File: config.mk
export PLATFORM = asap7
export DESIGN_NAME = bcd_operand_adder
export DESIGN_NICKNAME = d
export VERILOG_FILES = /design/src/rtl/bcd_operand_adder.sv
export SDC_FILE = /design/constraint.sdc
export NUM_CORES = 1
export LEC_CHECK = 0
export BUFFER_PORTS_ARGS = -buffer_cell BUFx2_ASAP7_75t_R
export CORE_MARGIN = 1
export CORE_UTILIZATION = 55
export CORNER = TC
export CTS_CLUSTER_DIAMETER = 5
export DETAILED_ROUTE_END_ITERATION = 8
export GPL_TIMING_DRIVEN = 0
export PLACE_DENSITY = 0.82
export SLEW_MARGIN = 20
export SYNTH_ARGS = -nofsm -noshare
export SYNTH_HDL_FRONTEND = slang
export SYNTH_SLANG_ARGS = --single-unit
File: constraint.sdc
# times in ps, capacitances in fF
create_clock -name clk -period 690 [get_ports clk]
set_input_delay 34.5 -clock clk [delete_from_list [all_inputs] [get_ports clk]]
set_output_delay 34.5 -clock clk [all_outputs]
set_load 2 [all_outputs]
File: src/rtl/bcd_operand_adder.sv
// bcd_operand_adder: captures two successive BCD numbers from the input
// manager as operands A and B, then adds them one digit per clock with a
// ripple carry.
//
// Ports:
//   clk          system clock, rising edge
//   reset        synchronous active-low reset
//   number_in    BCD number, digit i at [4i+3:4i]
//   number_valid input-manager ready level; only its 0->1 edge is an event
//   clear        synchronous abort/restart, active-high
//   operand_a/b  captured operands
//   sum_bcd      BCD sum, top digit 0 or 1
//   sum_valid    sum_bcd holds a completed result
//   busy         addition in progress
//   error        last captured number had a digit > 9
//   state_out    0 WAIT_A, 1 WAIT_B, 2 ADD, 3 DONE
module bcd_operand_adder #(
  parameter int unsigned DIGITS = 3
) (
  input  logic                    clk,
  input  logic                    reset,
  input  logic [4*DIGITS-1:0]     number_in,
  input  logic                    number_valid,
  input  logic                    clear,
  output logic [4*DIGITS-1:0]     operand_a,
  output logic [4*DIGITS-1:0]     operand_b,
  output logic [4*(DIGITS+1)-1:0] sum_bcd,
  output logic                    sum_valid,
  output logic                    busy,
  output logic                    error,
  output logic [1:0]              state_out
);

  localparam int unsigned IdxW = (DIGITS > 1) ? $clog2(DIGITS) : 1;
  localparam int unsigned InW  = 4 * DIGITS;
  localparam int unsigned SumW = 4 * (DIGITS + 1);

  typedef enum logic [1:0] {StWaitA = 2'd0, StWaitB = 2'd1, StAdd = 2'd2, StDone = 2'd3} state_e;

  state_e            state_q, state_d;
  logic              valid_q, valid_d;
  logic [InW-1:0]    opa_q, opa_d;
  logic [InW-1:0]    opb_q, opb_d;
  logic [SumW-1:0]   sum_q, sum_d;
  logic              sum_valid_q, sum_valid_d;
  logic              error_q, error_d;
  logic [IdxW-1:0]   idx_q, idx_d;
  logic              carry_q, carry_d;

  logic              event_w;
  logic              bad_w;
  logic              last_digit_w;

  function automatic logic has_bad_digit(input logic [InW-1:0] v);
    for (int i = 0; i < int'(DIGITS); i++) begin
      if (v[4*i +: 4] > 4'd9) return 1'b1;
    end
    return 1'b0;
  endfunction

  assign event_w      = number_valid & ~valid_q;
  assign bad_w        = has_bad_digit(number_in);
  assign last_digit_w = (idx_q == IdxW'(DIGITS - 1));

  // State register and datapath registers
  always_ff @(posedge clk) begin
    if (!reset) begin
      state_q     <= StWaitA;
      valid_q     <= 1'b0;
      opa_q       <= '0;
      opb_q       <= '0;
      sum_q       <= '0;
      sum_valid_q <= 1'b0;
      error_q     <= 1'b0;
      idx_q       <= '0;
      carry_q     <= 1'b0;
    end else begin
      state_q     <= state_d;
      valid_q     <= valid_d;
      opa_q       <= opa_d;
      opb_q       <= opb_d;
      sum_q       <= sum_d;
      sum_valid_q <= sum_valid_d;
      error_q     <= error_d;
      idx_q       <= idx_d;
      carry_q     <= carry_d;
    end
  end

  // Next-state logic
  always_comb begin
    state_d = state_q;
    if (clear) begin
      state_d = StWaitA;
    end else begin
      unique case (state_q)
        StWaitA: if (event_w && !bad_w) state_d = StWaitB;
        StWaitB: if (event_w && !bad_w) state_d = StAdd;
        StAdd:   if (last_digit_w) state_d = StDone;
        StDone:  if (event_w && !bad_w) state_d = StWaitB;
        default: state_d = StWaitA;
      endcase
    end
  end

  // Datapath next-state
  always_comb begin
    logic [3:0]  a_dig;
    logic [3:0]  b_dig;
    logic [4:0]  t;
    logic [4:0]  t_adj;
    logic [3:0]  s_dig;
    logic        c_out;
    int unsigned lsb;

    valid_d     = number_valid;  // edge register runs in every state, clear included
    opa_d       = opa_q;
    opb_d       = opb_q;
    sum_d       = sum_q;
    sum_valid_d = sum_valid_q;
    error_d     = error_q;
    idx_d       = idx_q;
    carry_d     = carry_q;

    lsb   = 4 * int'(idx_q);
    a_dig = opa_q[lsb +: 4];
    b_dig = opb_q[lsb +: 4];
    t     = {1'b0, a_dig} + {1'b0, b_dig} + {4'b0000, carry_q};
    t_adj = t - 5'd10;
    if (t > 5'd9) begin
      s_dig = t_adj[3:0];
      c_out = 1'b1;
    end else begin
      s_dig = t[3:0];
      c_out = 1'b0;
    end

    if (clear) begin
      opa_d       = '0;
      opb_d       = '0;
      sum_d       = '0;
      sum_valid_d = 1'b0;
      error_d     = 1'b0;
      idx_d       = '0;
      carry_d     = 1'b0;
    end else begin
      unique case (state_q)
        StWaitA: begin
          if (event_w) begin
            error_d = bad_w;
            if (!bad_w) opa_d = number_in;
          end
        end
        StWaitB: begin
          if (event_w) begin
            error_d = bad_w;
            if (!bad_w) begin
              opb_d   = number_in;
              idx_d   = '0;
              carry_d = 1'b0;
              sum_d   = '0;
            end
          end
        end
        StAdd: begin
          // Events are ignored here; the edge register still tracks the level.
          sum_d[lsb +: 4] = s_dig;
          carry_d         = c_out;
          idx_d           = idx_q + 1'b1;
          if (last_digit_w) begin
            sum_d[4*DIGITS +: 4] = {3'b000, c_out};
            sum_valid_d          = 1'b1;
          end
        end
        StDone: begin
          if (event_w) begin
            error_d = bad_w;
            // A valid event starts a new operand A; the old sum stays visible.
            if (!bad_w) begin
              opa_d       = number_in;
              sum_valid_d = 1'b0;
            end
          end
        end
        default: ;
      endcase
    end
  end

  // Outputs, all derived from registers only
  always_comb begin
    operand_a = opa_q;
    operand_b = opb_q;
    sum_bcd   = sum_q;
    sum_valid = sum_valid_q;
    error     = error_q;
    busy      = (state_q == StAdd);
    state_out = state_q;
  end

endmodule

== Yosys cells after proc, flatten, opt, wreduce, memory -nomap -nowiden ==
Index checks and enable logic that the tools add are counted.

* Bits in registers: 48
* Logic and storage cells: 83
* Bits of input ports: 16

* Equality and inequality tests: 11
* Add/sub/neg operators: 5
* Order comparisons: 4
* Multiplexer cells: 32
* Shift operators: 4
* Reductions and logical operators: 14
* Bitwise logic cells: 4

{| class="wikitable"
|+ Operators with widths
! operator !! number
|-
| negator 4 -> 34 bit || 1
|-
| variable shift 4 x 34 -> 16 bit, first input constant || 1
|-
| variable part select 4 x 34 -> 16 bit || 1
|-
| 2-to-1 mux 16 bit || 2
|-
| one-hot mux 16 bit (2 select lines) || 1
|-
| variable part select 12 x 5 -> 4 bit || 2
|-
| 2-to-1 mux 1 bit || 17
|-
| bitwise mux 16 bit || 1
|-
| > comparator 4 bit, second input constant || 3
|-
| AND reduction 3 bit || 4
|-
| 2-to-1 mux 2 bit || 5
|-
| inequality test 2 bit, second input constant || 5
|-
| 2-to-1 mux 4 bit || 2
|-
| == test 2 bit, second input constant || 3
|-
| one-hot mux 2 bit (3 select lines) || 1
|-
| adder 4 x 4 -> 5 bit || 1
|-
| adder 5 x 1 -> 5 bit || 1
|-
| > comparator 5 x 4 -> 1 bit, second input constant || 1
|-
| inequality test 2 x 1 -> 1 bit, second input constant || 2
|-
| one-hot mux 1 bit (2 select lines) || 2
|-
| one-hot mux 2 bit (2 select lines) || 1
|-
| AND reduction 4 bit || 1
|-
| nonzero test 2 bit || 2
|-
| OR reduction 2 bit || 2
|-
| other kinds (10) || 12
|}

== Logic depth before layout (Yosys ltp) ==
Gate-level depths: netlist (run 1).

* Depth in word-level cells: 11
* Gate-level depth with buffers: 13
* Depth with buffers taken out: 12

== Worst setup path before layout (run 1) ==
OpenSTA, ideal clock, no wires.

* Kind: reg-to-reg
* From: register idx_q[0]
* To: register sum_q[5], in the netlist sum_bcd[5]
* Stages on the path, launching flop included: 14
* Period minus slack after synthesis: 506.7 ps
* Arrival time: 486.8 ps
* Required time: 670.0 ps
* Slack: 183.3 ps
* Cells stage by stage: DFFHQNx1 -> BUFx2 -> BUFx2 -> OA211x2 -> AOI21x1 -> FAx1 -> MAJx2 -> MAJx2 -> FAx1 -> INVx1 -> AND5x1 -> AO21x1 -> OA21x2 -> AO21x1

* Word-level cells in the longest chain between the ends: 8
* Elaborated cells between the ends (all ways): 12
* Those cells by class: add/sub: 4; order compare: 1; shift: 4; mux: 3

{| class="wikitable"
|+ RTL lines
! element !! RTL line !! text
|-
| from (decl) || 47 || <nowiki>logic [IdxW-1:0] idx_q, idx_d;</nowiki>
|-
| from (signal assigned) || 85 || <nowiki>idx_q <= idx_d;</nowiki>
|-
| variable part select 12 x 5 -> 4 bit (on tied branches) || 126, 127 ||
|-
| adder 4 x 4 -> 5 bit || 128 || <nowiki>t = {1'b0, a_dig} + {1'b0, b_dig} + {4'b0000, carry_q};</nowiki>
|-
| adder 5 x 1 -> 5 bit || 128 ||
|-
| subtractor 4 bit / > comparator 5 x 4 -> 1 bit (equally long branches) || 129, 130 ||
|-
| 2-to-1 mux 4 bit || 130 || <nowiki>if (t > 5'd9) begin</nowiki>
|-
| variable part select 4 x 34 -> 16 bit || 167 || <nowiki>sum_d[lsb +: 4] = s_dig;</nowiki>
|-
| bitwise mux 16 bit * || 167 ||
|-
| one-hot mux 16 bit (2 select lines) * || 147 || <nowiki>unique case (state_q)</nowiki>
|-
| to (signal assigned) || 82 || <nowiki>sum_q <= sum_d;</nowiki>
|-
| to (decl) || 44 || <nowiki>logic [SumW-1:0] sum_q, sum_d;</nowiki>
|}

Every way passes the cells marked *; elsewhere a longest branch is shown, timed or not.
A chain may end at the register's enable or synchronous reset.

== Worst setup path in the final report (run 1) ==
Ends and elaborated chain as after synthesis.

==> impl_metrics.ini, run 1 <==
[global_routing]
grt_pass1_vias = 2537
grt_remaining_overflow = 0
grt_pass1_wl_mm = 1.18
grt.total_usage_pct = 9.35
grt_max_degree = 15

[routing]
drc = 0
dr.pass1.iters = 4
routed_via_density = 6.76
antenna_left = 0
drtIter0Drc = 67
vias = 2779
post_drt_wl_per_cell_um = 1.79
drt_wl_total_um = 735

[synth]
yosys_warnings = 1
synth_area_leaders = DFFHQNx1 38%, OA211x2 9.5%, NAND2x1 6.6%, INVx1 5.9%, AND3x1 5.4%
ys_seq_elements = 45
synth_cell_types = 33
synth_top_area_share_pct = 38.3
netlist_top_cells_count = 46 x INVx1, 45 x DFFHQNx1, 28 x OA211x2
yosys.area.top_type = DFFHQNx1
synth-main-ff-cell = DFFHQNx1
async_reset_ff_share_pct = 0
synthCells = 286
netlist_area_um2 = 34.3
yosysSeqAreaShare_pct = 38.3
avgSynthCellArea_um2 = 0.120
synth_most_common_cell = INVx1

[worst_setup_path]
crit_cells = 13
r2r_start = idx_q[0]$_SDFFE_PP0P_
crit_type = reg2reg
crit_path_end_kind = flop
path_buf_inv = 3
rr_endpoint = sum_bcd[5]$_SDFFE_PP0P_
critPathMaxStageDelay_ps = 77
required_ps = 740
crit_slowest_cell = DFFHQNx1
crit_arrival_ps = 609
r2r_cells = 13
worst-path-max-fanout = 10
critPathTopFamily = adder cells
start_kind = flop
reg2reg_slack_ps = 131
path_cells = BUFx2 -> BUFx2 -> OA211x2 -> AOI21x1 -> FAx1 -> MAJx2 -> MAJx2 -> FAx1 -> INVx1 -> AND5x1 -> AO21x1 -> OA21x2 -> AO21x1

[clock_network]
cts_tree = done
ctsHtreeMaxLevel = 2
cts_made_buffers = 5
root_buffer = BUFx2
worstSkewPairLatency_ps = 57
cts.sinks = 45
clk_pin_slew_worst_paths_ps = 43
cts_setup_buffers = 0
clk_path_buf_depth = 2

[sta]
min_period_over_period_pct = 81.0
tightest_slew_ps = 107
finalSetupTns_ps = 0
skew_ps = 6.13
fin_crit_ps = 559
finalSetupViolCount = 0
rsz0062_at_grt = false
max_slew_margin_pct = 66.4
hold_viol = 0
max_freq_ghz = 1.79
slew_violations = 0

[hold_path]
hold_class = in2reg
hold_depth = 2
min_to = operand_a[0]$_SDFFE_PP0P_
worstHoldStart = number_in[0]

[layout]
diodes = 0
drive_gt1_share_pct = 46.8
n_fill_cell = 329
post-route-util_pct = 69.3
fin_nets = 373
area_growth_pct = 19.7
stdcell_count = 411

[floorplan]
die_h_um = 9.89
die_w_um = 9.89
dieArea_um2 = 97.9
core_um2 = 59.2
io_pins = 61
initial_core_util_pct = 57.9
rows = 28

[place]
port_buffers = 57
dp_cells = 401
routabilityCongestion = 0.531
hpwl_um = 562

[run_status]
status = finished clean

[run]
maxCapViolCount = 0

[pwr]
p_total_mw = 0.130
p_leak_nw = 43.6
cellPowerDensity_nw_per_um2 = 3170
vdd_drop_max_uv = 974
-- layout by cell type (no fill, tap or decap), types with 3 or more instances in the layout --
| master | count |
|---|---|
| OAI21x1 | 4 |
| INVx1 | 46 |
| INVx2 | 4 |
| OA21x2 | 10 |
| BUFx3 | 3 |
| OA211x2 | 28 |
| BUFx2 | 75 |
| AO32x1 | 3 |
| AND2x2 | 16 |
| AO21x2 | 3 |
| DFFHQNx1 | 45 |
| OR3x1 | 9 |
| OR2x2 | 15 |
| AOI21x1 | 3 |
| TIELOx1 | 3 |
| AO21x1 | 17 |
| NOR2x1 | 3 |
| AND3x1 | 21 |
| FAx1 | 3 |
| NAND2x1 | 26 |
| INVx3 | 3 |
-- registers in the layout, indices dropped and copies added, names as in the netlist --
signal / cells
operand_b: 12
carry_q: 1
valid_q: 1
error: 1
sum_valid: 1
state_out: 2
idx_q: 2
sum_bcd: 13
operand_a: 12
-- how the worst max path moves through the flow --
stage | slack (ps) | startpoint | end
floorplan | 183 | idx_q[0]$_SDFFE_PP0P_ | sum_bcd[5]$_SDFFE_PP0P_
global placement | 141 | idx_q[0]$_SDFFE_PP0P_ | sum_bcd[5]$_SDFFE_PP0P_
detailed placement | 137 | idx_q[0]$_SDFFE_PP0P_ | sum_bcd[5]$_SDFFE_PP0P_
CTS | 136 | idx_q[0]$_SDFFE_PP0P_ | sum_bcd[5]$_SDFFE_PP0P_
global route | 111 | idx_q[0]$_SDFFE_PP0P_ | sum_bcd[1]$_SDFFE_PP0P_
finish | 131 | idx_q[0]$_SDFFE_PP0P_ | sum_bcd[5]$_SDFFE_PP0P_
-- repair_timing --
| action | 4_1_cts | 5_1_grt |
|---|---|---|
| gates resized for setup | 0 | 0 |
| endpoints found under the hold margin | 1 | 0 |
| hold buffers | 2 | 0 |
-- logic make-up after synthesis --
group           synth area share, %
fa+ha+maj                      2.55
other cells                   0.128
buf+inv                        10.2
compound gates                 23.3
flops                          38.3
xor+xnor                      0.468
simple gates                   25.0
-- routing by layer --
layer,up-vias,routed length (µm),track usage (%)
M1,1072,-,-
M2,1437,278,21.8
M3,218,339,17.6
M4,52,85,3.35
M5,0,32,3.10
M6,0,0,0
M7,-,0,0
-- report_power, final --
group	total [mW]	internal [mW]	leakage (nW)	switching, mW
combinational	0.0116	0.00530	33.0	0.00623
sequential	0.0779	0.0773	9.87	0.000591
clock	0.0406	0.0147	0.801	0.0259
total	0.130	0.0974	43.6	0.0328
-- cell type report --
class | count | area, µm² | share of cell area (%)
clock inverter | 2 | 0.146 | 0.356
multi-input combinational | 174 | 17.6 | 42.9
buffer | 15 | 1.18 | 2.88
tap | 56 | 1.63 | 3.98
inverter | 51 | 2.32 | 5.65
clock buffer | 6 | 0.569 | 1.39
sequential | 45 | 13.1 | 32.0
tie | 3 | 0.131 | 0.320
timing repair buffer | 59 | 4.30 | 10.5
-- per-stage QoR --
step	hold slack (ps)	area (µm²)	worst slack, ps
6_report	4.53	41.0	131
5_1_grt	1.45	41.0	111
4_1_cts	3.87	41.0	136
3_5_place_dp	61.7	40.1	137
3_3_place_gp	61.2	40.1	141
2_1_floorplan	40.5	34.4	183
(Power assumes the default switching activity.)
==> inputs of run 2 (changes only) <==
--- a/config.mk
+++ b/config.mk
@@ -7,12 +7,12 @@
 export LEC_CHECK = 0
 export BUFFER_PORTS_ARGS = -buffer_cell BUFx2_ASAP7_75t_R
 export CORE_MARGIN = 1
-export CORE_UTILIZATION = 55
+export CORE_UTILIZATION = 49
 export CORNER = TC
 export CTS_CLUSTER_DIAMETER = 5
 export DETAILED_ROUTE_END_ITERATION = 8
 export GPL_TIMING_DRIVEN = 0
-export PLACE_DENSITY = 0.82
+export PLACE_DENSITY = 0.77
 export SLEW_MARGIN = 20
 export SYNTH_ARGS = -nofsm -noshare
 export SYNTH_HDL_FRONTEND = slang
==> constraint.sdc (replaced) <==
# times in ps, capacitances in fF
create_clock -name clk -period 470 [get_ports clk]
set_input_delay 23.5 -clock clk [delete_from_list [all_inputs] [get_ports clk]]
set_output_delay 23.5 -clock clk [all_outputs]
set_load 2 [all_outputs]
==> run 2 against run 1 <==
  * Cell count rose by 6.8%
  * First-iteration DRC count fell by 33%
  * Sequential cell count did not move
  * Sequential power rose by 46%
  * Clock skew fell by 0.35 ps
  * Global-route usage fell by 0.50 points
  * Non-clock buffer count rose by 24
  * Count of clock-buffer cells in the layout did not move
  * Power rose by 49%
  * Hold slack got worse by 0.99 ps
  * Critical path type unchanged
  * Clock power rose by 49%
==> impl_metrics.ini, run 2 (synthesized netlist as in run 1, its figures left out) <==
[floorplan]
io_pins = 61
rows = 30
initial_core_util_pct = 50.9
core_um2 = 67.4
die_w_um = 10.4
die_h_um = 10.4
dieArea_um2 = 107

[worst_setup_path]
rr_endpoint = sum_bcd[9]$_SDFFE_PP0P_
r2r_cells = 14
required_ps = 516
start_kind = flop
crit_arrival_ps = 503
r2r_start = idx_q[0]$_SDFFE_PP0P_
crit_path_end_kind = flop
reg2reg_slack_ps = 13
worst-path-max-fanout = 4
crit_type = reg2reg

[layout]
drive_gt1_share_pct = 51.2
stdcell_count = 439
fin_nets = 397
mostFrequentLayoutCell = BUFx2
diodes = 0
largest_register_ffs = 13
area_growth_pct = 26.6
final_cell_mix = 87 x BUFx2, 44 x INVx1, 44 x DFFHQNx1

[place]
pre_cts_slack_ps = -50.3
routabilityCongestion = 0.526
hpwl_um = 579
port_buffers = 57
dp_cells = 405

[clock_network]
root_buffer = BUFx2
cts_tree = done
cts.sinks = 45
worstSkewPairLatency_ps = 57
clk_path_buf_depth = 2
cts_made_buffers = 5
ctsHtreeMaxLevel = 2
clk_pin_slew_worst_paths_ps = 44

[sta]
setup_ws_ps = 12.8
fin_crit_ps = 457
skew_ps = 5.79
max_freq_ghz = 2.19
finalSetupViolCount = 0
hold_viol = 0
max_slew_margin_pct = 67.3
tightest_slew_ps = 105
slew_violations = 0
min_period_over_period_pct = 97.3

[routing]
drc = 0
drtIter0Drc = 45
dr.pass1.iters = 4
routed_via_density = 6.46
post_drt_wl_per_cell_um = 1.75
antenna_left = 0
vias = 2836
drt_wl_total_um = 770

[hold_path]
worstHoldStart = clear
hold_class = in2reg
min_to = idx_q[1]$_SDFFE_PP0P_
hold_depth = 4

[global_routing]
grt_pass1_vias = 2659
grt_remaining_overflow = 0
grt_pass1_wl_mm = 1.23
grt_max_degree = 15
grt.total_usage_pct = 8.85

[run]
maxCapViolCount = 0

[pwr]
vdd_drop_max_uv = 1340
p_leak_nw = 47.9
cellPowerDensity_nw_per_um2 = 4470

[run_status]
status = finished clean
-- run 2: cell count changes in the layout (fill, tap and decap cells not counted) --
cell      before  now
BUFx12f        0    1
INVx3          3    4
BUFx2         75   87
INVx1         46   44
BUFx4f         1    2
AO21x2         3    4
DFFHQNx1      45   44
BUFx6f         0    1
AO21x1        17   16
INVx2          4    5
DFFHQNx2       0    1
BUFx3          3   12
-- run 2: final cells by class --
type | count | area, µm²
clock inverter | 2 | 0.146
tie | 3 | 0.131
multi-input combinational | 174 | 17.6
inverter | 51 | 2.36
clock buffer | 6 | 0.569
timing repair buffer | 83 | 6.23
buffer | 15 | 1.44
tap | 60 | 1.75
sequential | 45 | 13.1
fill | 358 | 24.0
-- run 2: power by group --
group,switching [mW],internal [mW]
Sequential,0.000871,0.114
Combinational,0.00964,0.00951
Clock,0.0387,0.0216
Total,0.0493,0.145
-- run 2: critical path, cell delays in order, from the launching register on --
cell and delay (ps):
DFFHQNx2 73, BUFx6f 26, BUFx12f 17, OA211x2 31, AOI21x1 17, FAx1 25
MAJx2 35, MAJx2 32, FAx1 54, BUFx3 28, INVx3 10, AND5x1 35
AO21x1 17, OA21x2 25, AO21x1 20
-- run 2: repair_timing --
| item | 4_1_cts | 5_1_grt |
|---|---|---|
| gates resized for setup | 2 | 4 |
| hold buffers | 16 | 0 |
| gates cloned | 0 | 0 |
| hold endpoints to repair | 15 | 0 |
| setup endpoints to repair | 11 | 4 |
| pin swaps | 3 | 6 |
| setup buffers | 7 | 3 |
-- run 2: worst max path at each step --
stage	startpoint	end	slack (ps)	cells past startpoint
6_report	idx_q[0]$_SDFFE_PP0P_	sum_bcd[9]$_SDFFE_PP0P_	13	14
5_1_grt	idx_q[0]$_SDFFE_PP0P_	sum_bcd[9]$_SDFFE_PP0P_	-2	14
4_1_cts	idx_q[0]$_SDFFE_PP0P_	sum_bcd[9]$_SDFFE_PP0P_	4	14
3_5_place_dp	idx_q[0]$_SDFFE_PP0P_	sum_bcd[5]$_SDFFE_PP0P_	-50	13
3_3_place_gp	idx_q[0]$_SDFFE_PP0P_	sum_bcd[5]$_SDFFE_PP0P_	-50	13
2_1_floorplan	idx_q[0]$_SDFFE_PP0P_	sum_bcd[5]$_SDFFE_PP0P_	-11	13
-- run 2: layer usage --
layer / wire (µm) / track usage (%) / share of wire (%) / up-vias
M7: 0 / 0 / 0 / -
M6: 0 / 0 / 0 / 0
M1: - / - / - / 1120
M3: 376 / 18.1 / 49 / 198
M4: 80 / 2.83 / 10 / 46
M2: 282 / 19.2 / 37 / 1472
M5: 32 / 2.86 / 4.2 / 0
-- run 2: through the flow --
stage / util, % / instance area [µm²] / hold WS (ps) / power (mW) / TNS (ps)
floorplan: - / 34.6 / 29.5 / 0.131 / -31.1
global placement: 60.2 / 40.5 / 50.2 / 0.136 / -307
detailed placement: 60.2 / 40.5 / 49.6 / 0.136 / -334
CTS: 63.9 / 43.0 / 1.93 / 0.194 / 0
global route: 64.4 / 43.4 / 6.79 / 0.198 / -1.58
finish: 64.4 / 43.4 / 3.55 / 0.194 / 0
==> inputs of run 3 (changes only) <==
--- a/config.mk
+++ b/config.mk
@@ -11,7 +11,7 @@
 export CORNER = TC
 export CTS_CLUSTER_DIAMETER = 5
 export DETAILED_ROUTE_END_ITERATION = 8
-export GPL_TIMING_DRIVEN = 0
+export GPL_TIMING_DRIVEN = 1
 export PLACE_DENSITY = 0.77
 export SLEW_MARGIN = 20
 export SYNTH_ARGS = -nofsm -noshare
==> run 3 against run 2 <==
  * Global-route usage decreased by 0.60 points
  * Count of clock-buffer cells in the layout increased by 1
  * Maximum frequency increased by 0.90%
  * Critical endpoint is now sum_bcd[5]$_SDFFE_PP0P_
  * Setup slack improved by 4.1 ps
  * Clock power decreased by 11%
==> impl_metrics.ini, run 3 (synthesized netlist as in run 1, its figures left out) <==
[run_status]
status = finished clean

[pwr]
cellPowerDensity_nw_per_um2 = 4450
vdd_drop_max_uv = 1190
switchingPower_mw = 0.0462
intPower_mw = 0.140
p_leak_nw = 44.5
power.share.combinational_pct = 9.6
swShare_pct = 24.8
p_seq_share_pct = 61.5
clock_power_share_pct = 28.9

[routing]
drtIter0Drc = 80
drt_wl_total_um = 725
dr.pass1.iters = 4
drc = 0
vias = 2764
m2Wirelength_um = 268
m3_wirelength_um = 351
m4WireLength_um = 70
routed_via_density = 6.52
antenna_left = 0
post_drt_wl_per_cell_um = 1.71

[global_routing]
grt_pass1_vias = 2577
grt.total_usage_pct = 8.25
grt_remaining_overflow = 0
grt_pass1_wl_mm = 1.17
grt_max_degree = 38

[worst_setup_path]
worst-path-max-fanout = 17
critPathTopFamily = adder cells
start_kind = flop
path_cells = BUFx6f -> OA211x2 -> AOI21x1 -> FAx1 -> MAJx2 -> MAJx2 -> FAx1 -> INVx1 -> AND5x1 -> AO21x1 -> OA21x2 -> AO21x1
path_buf_inv = 2
crit_arrival_ps = 498
required_ps = 515
crit_slowest_cell = DFFHQNx1
crit_path_end_kind = flop
reg2reg_slack_ps = 17
critPathMaxStageDelay_ps = 75
crit_type = reg2reg

[place]
pre_cts_slack_ps = -10.6
hpwl_um = 548
port_buffers = 57
postPlaceCellArea_um2 = 39.8
routabilityCongestion = 0.558

[floorplan]
core_um2 = 67.4
io_pins = 61
initial_core_util_pct = 50.9
rows = 30
die_w_um = 10.4
die_h_um = 10.4
dieArea_um2 = 107

[sta]
tightest_slew_ps = 207
slew_violations = 0
setup_ws_ps = 16.9
rsz0062_at_grt = false
hold_viol = 0
max_slew_margin_pct = 35.4
min_period_over_period_pct = 96.4
finalSetupViolCount = 0
max_freq_ghz = 2.21
fin_crit_ps = 453
skew_ps = 5.45
fin_hold_ws_ps = 10.2

[clock_network]
cts_made_buffers = 5
worstSkewPairLatency_ps = 55
clk_path_buf_depth = 2
clk_pin_slew_worst_paths_ps = 41
ctsHtreeMaxLevel = 2
cts_tree = done
root_buffer = BUFx2
cts.sinks = 45

[run]
maxCapViolCount = 0

[layout]
diodes = 0
largest_register_ffs = 13
drive_gt1_share_pct = 48.1
mostFrequentLayoutCell = BUFx2
regArea_um2 = 13.1
area_growth_pct = 22.0
finalInstanceArea_um2 = 41.8
final_cell_mix = 79 x BUFx2, 46 x INVx1, 45 x DFFHQNx1
multi_input_comb_area_um2 = 17.6
fin_nets = 382
n_fill_cell = 381

[hold_path]
hold_class = in2reg
run 3: power groups by stage:
stage | clock network (mW) | registers, mW | logic, mW
2_1_floorplan | 0 | 0.120 | 0.0110
3_3_place_gp | 0 | 0.120 | 0.0152
6_report | 0.0537 | 0.114 | 0.0179
5_1_grt | 0.0569 | 0.115 | 0.0186
4_1_cts | 0.0540 | 0.114 | 0.0178
3_5_place_dp | 0 | 0.120 | 0.0154
run 3: final timing paths:
check | startpoint | to | cells past startpoint
setup / recovery | idx_q[0]$_SDFFE_PP0P_ | sum_bcd[5]$_SDFFE_PP0P_ | 12
hold / removal | clear | idx_q[1]$_SDFFE_PP0P_ | 4
hold reg to reg | error$_SDFFE_PP0P_ | error$_SDFFE_PP0P_ | 2
setup reg to reg | idx_q[0]$_SDFFE_PP0P_ | sum_bcd[5]$_SDFFE_PP0P_ | 12
run 3: final cells by class:
cell class / count / share of cell area, %
Multi-Input combinational cell: 174 / 42.1
Sequential cell: 45 / 31.4
Timing Repair Buffer: 83 / 15.0
Inverter: 51 / 5.55
Tap cell: 60 / 4.19
Clock buffer: 7 / 1.33
Tie cell: 3 / 0.314
Clock inverter: 1 / 0.174
run 3: what timing repair did:
action,4_1_cts,5_1_grt
hold buffers,16,0
endpoints found under the setup margin,6,0
gates resized for setup,0,0
endpoints found under the hold margin,14,0
setup buffers,2,0
run 3: worst min-delay path, cell delays in order:
cell	delay, ps
BUFx2	13
INVx1	11
NAND2x1	24
AOI21x1	12
run 3: stage by stage:
step	power (mW)	utilization, %	TNS (ps)	cells
2_1_floorplan	0.131	-	-31.1	288
6_report	0.186	62.1	0	424
5_1_grt	0.190	62.1	0	424
3_3_place_gp	0.135	59.1	0	398
4_1_cts	0.186	62.1	0	424
3_5_place_dp	0.135	59.1	-41.5	398
run 3: routing by layer:
layer  vias up  share of wire [%]  global-route usage [%]
M7           -                  0                       0
M2        1449                 37                    18.3
M5           0                4.8                    2.98
M3         181                 48                    16.2
M6           0                  0                       0
M1        1090                  -                       -
M4          44                9.7                    2.79
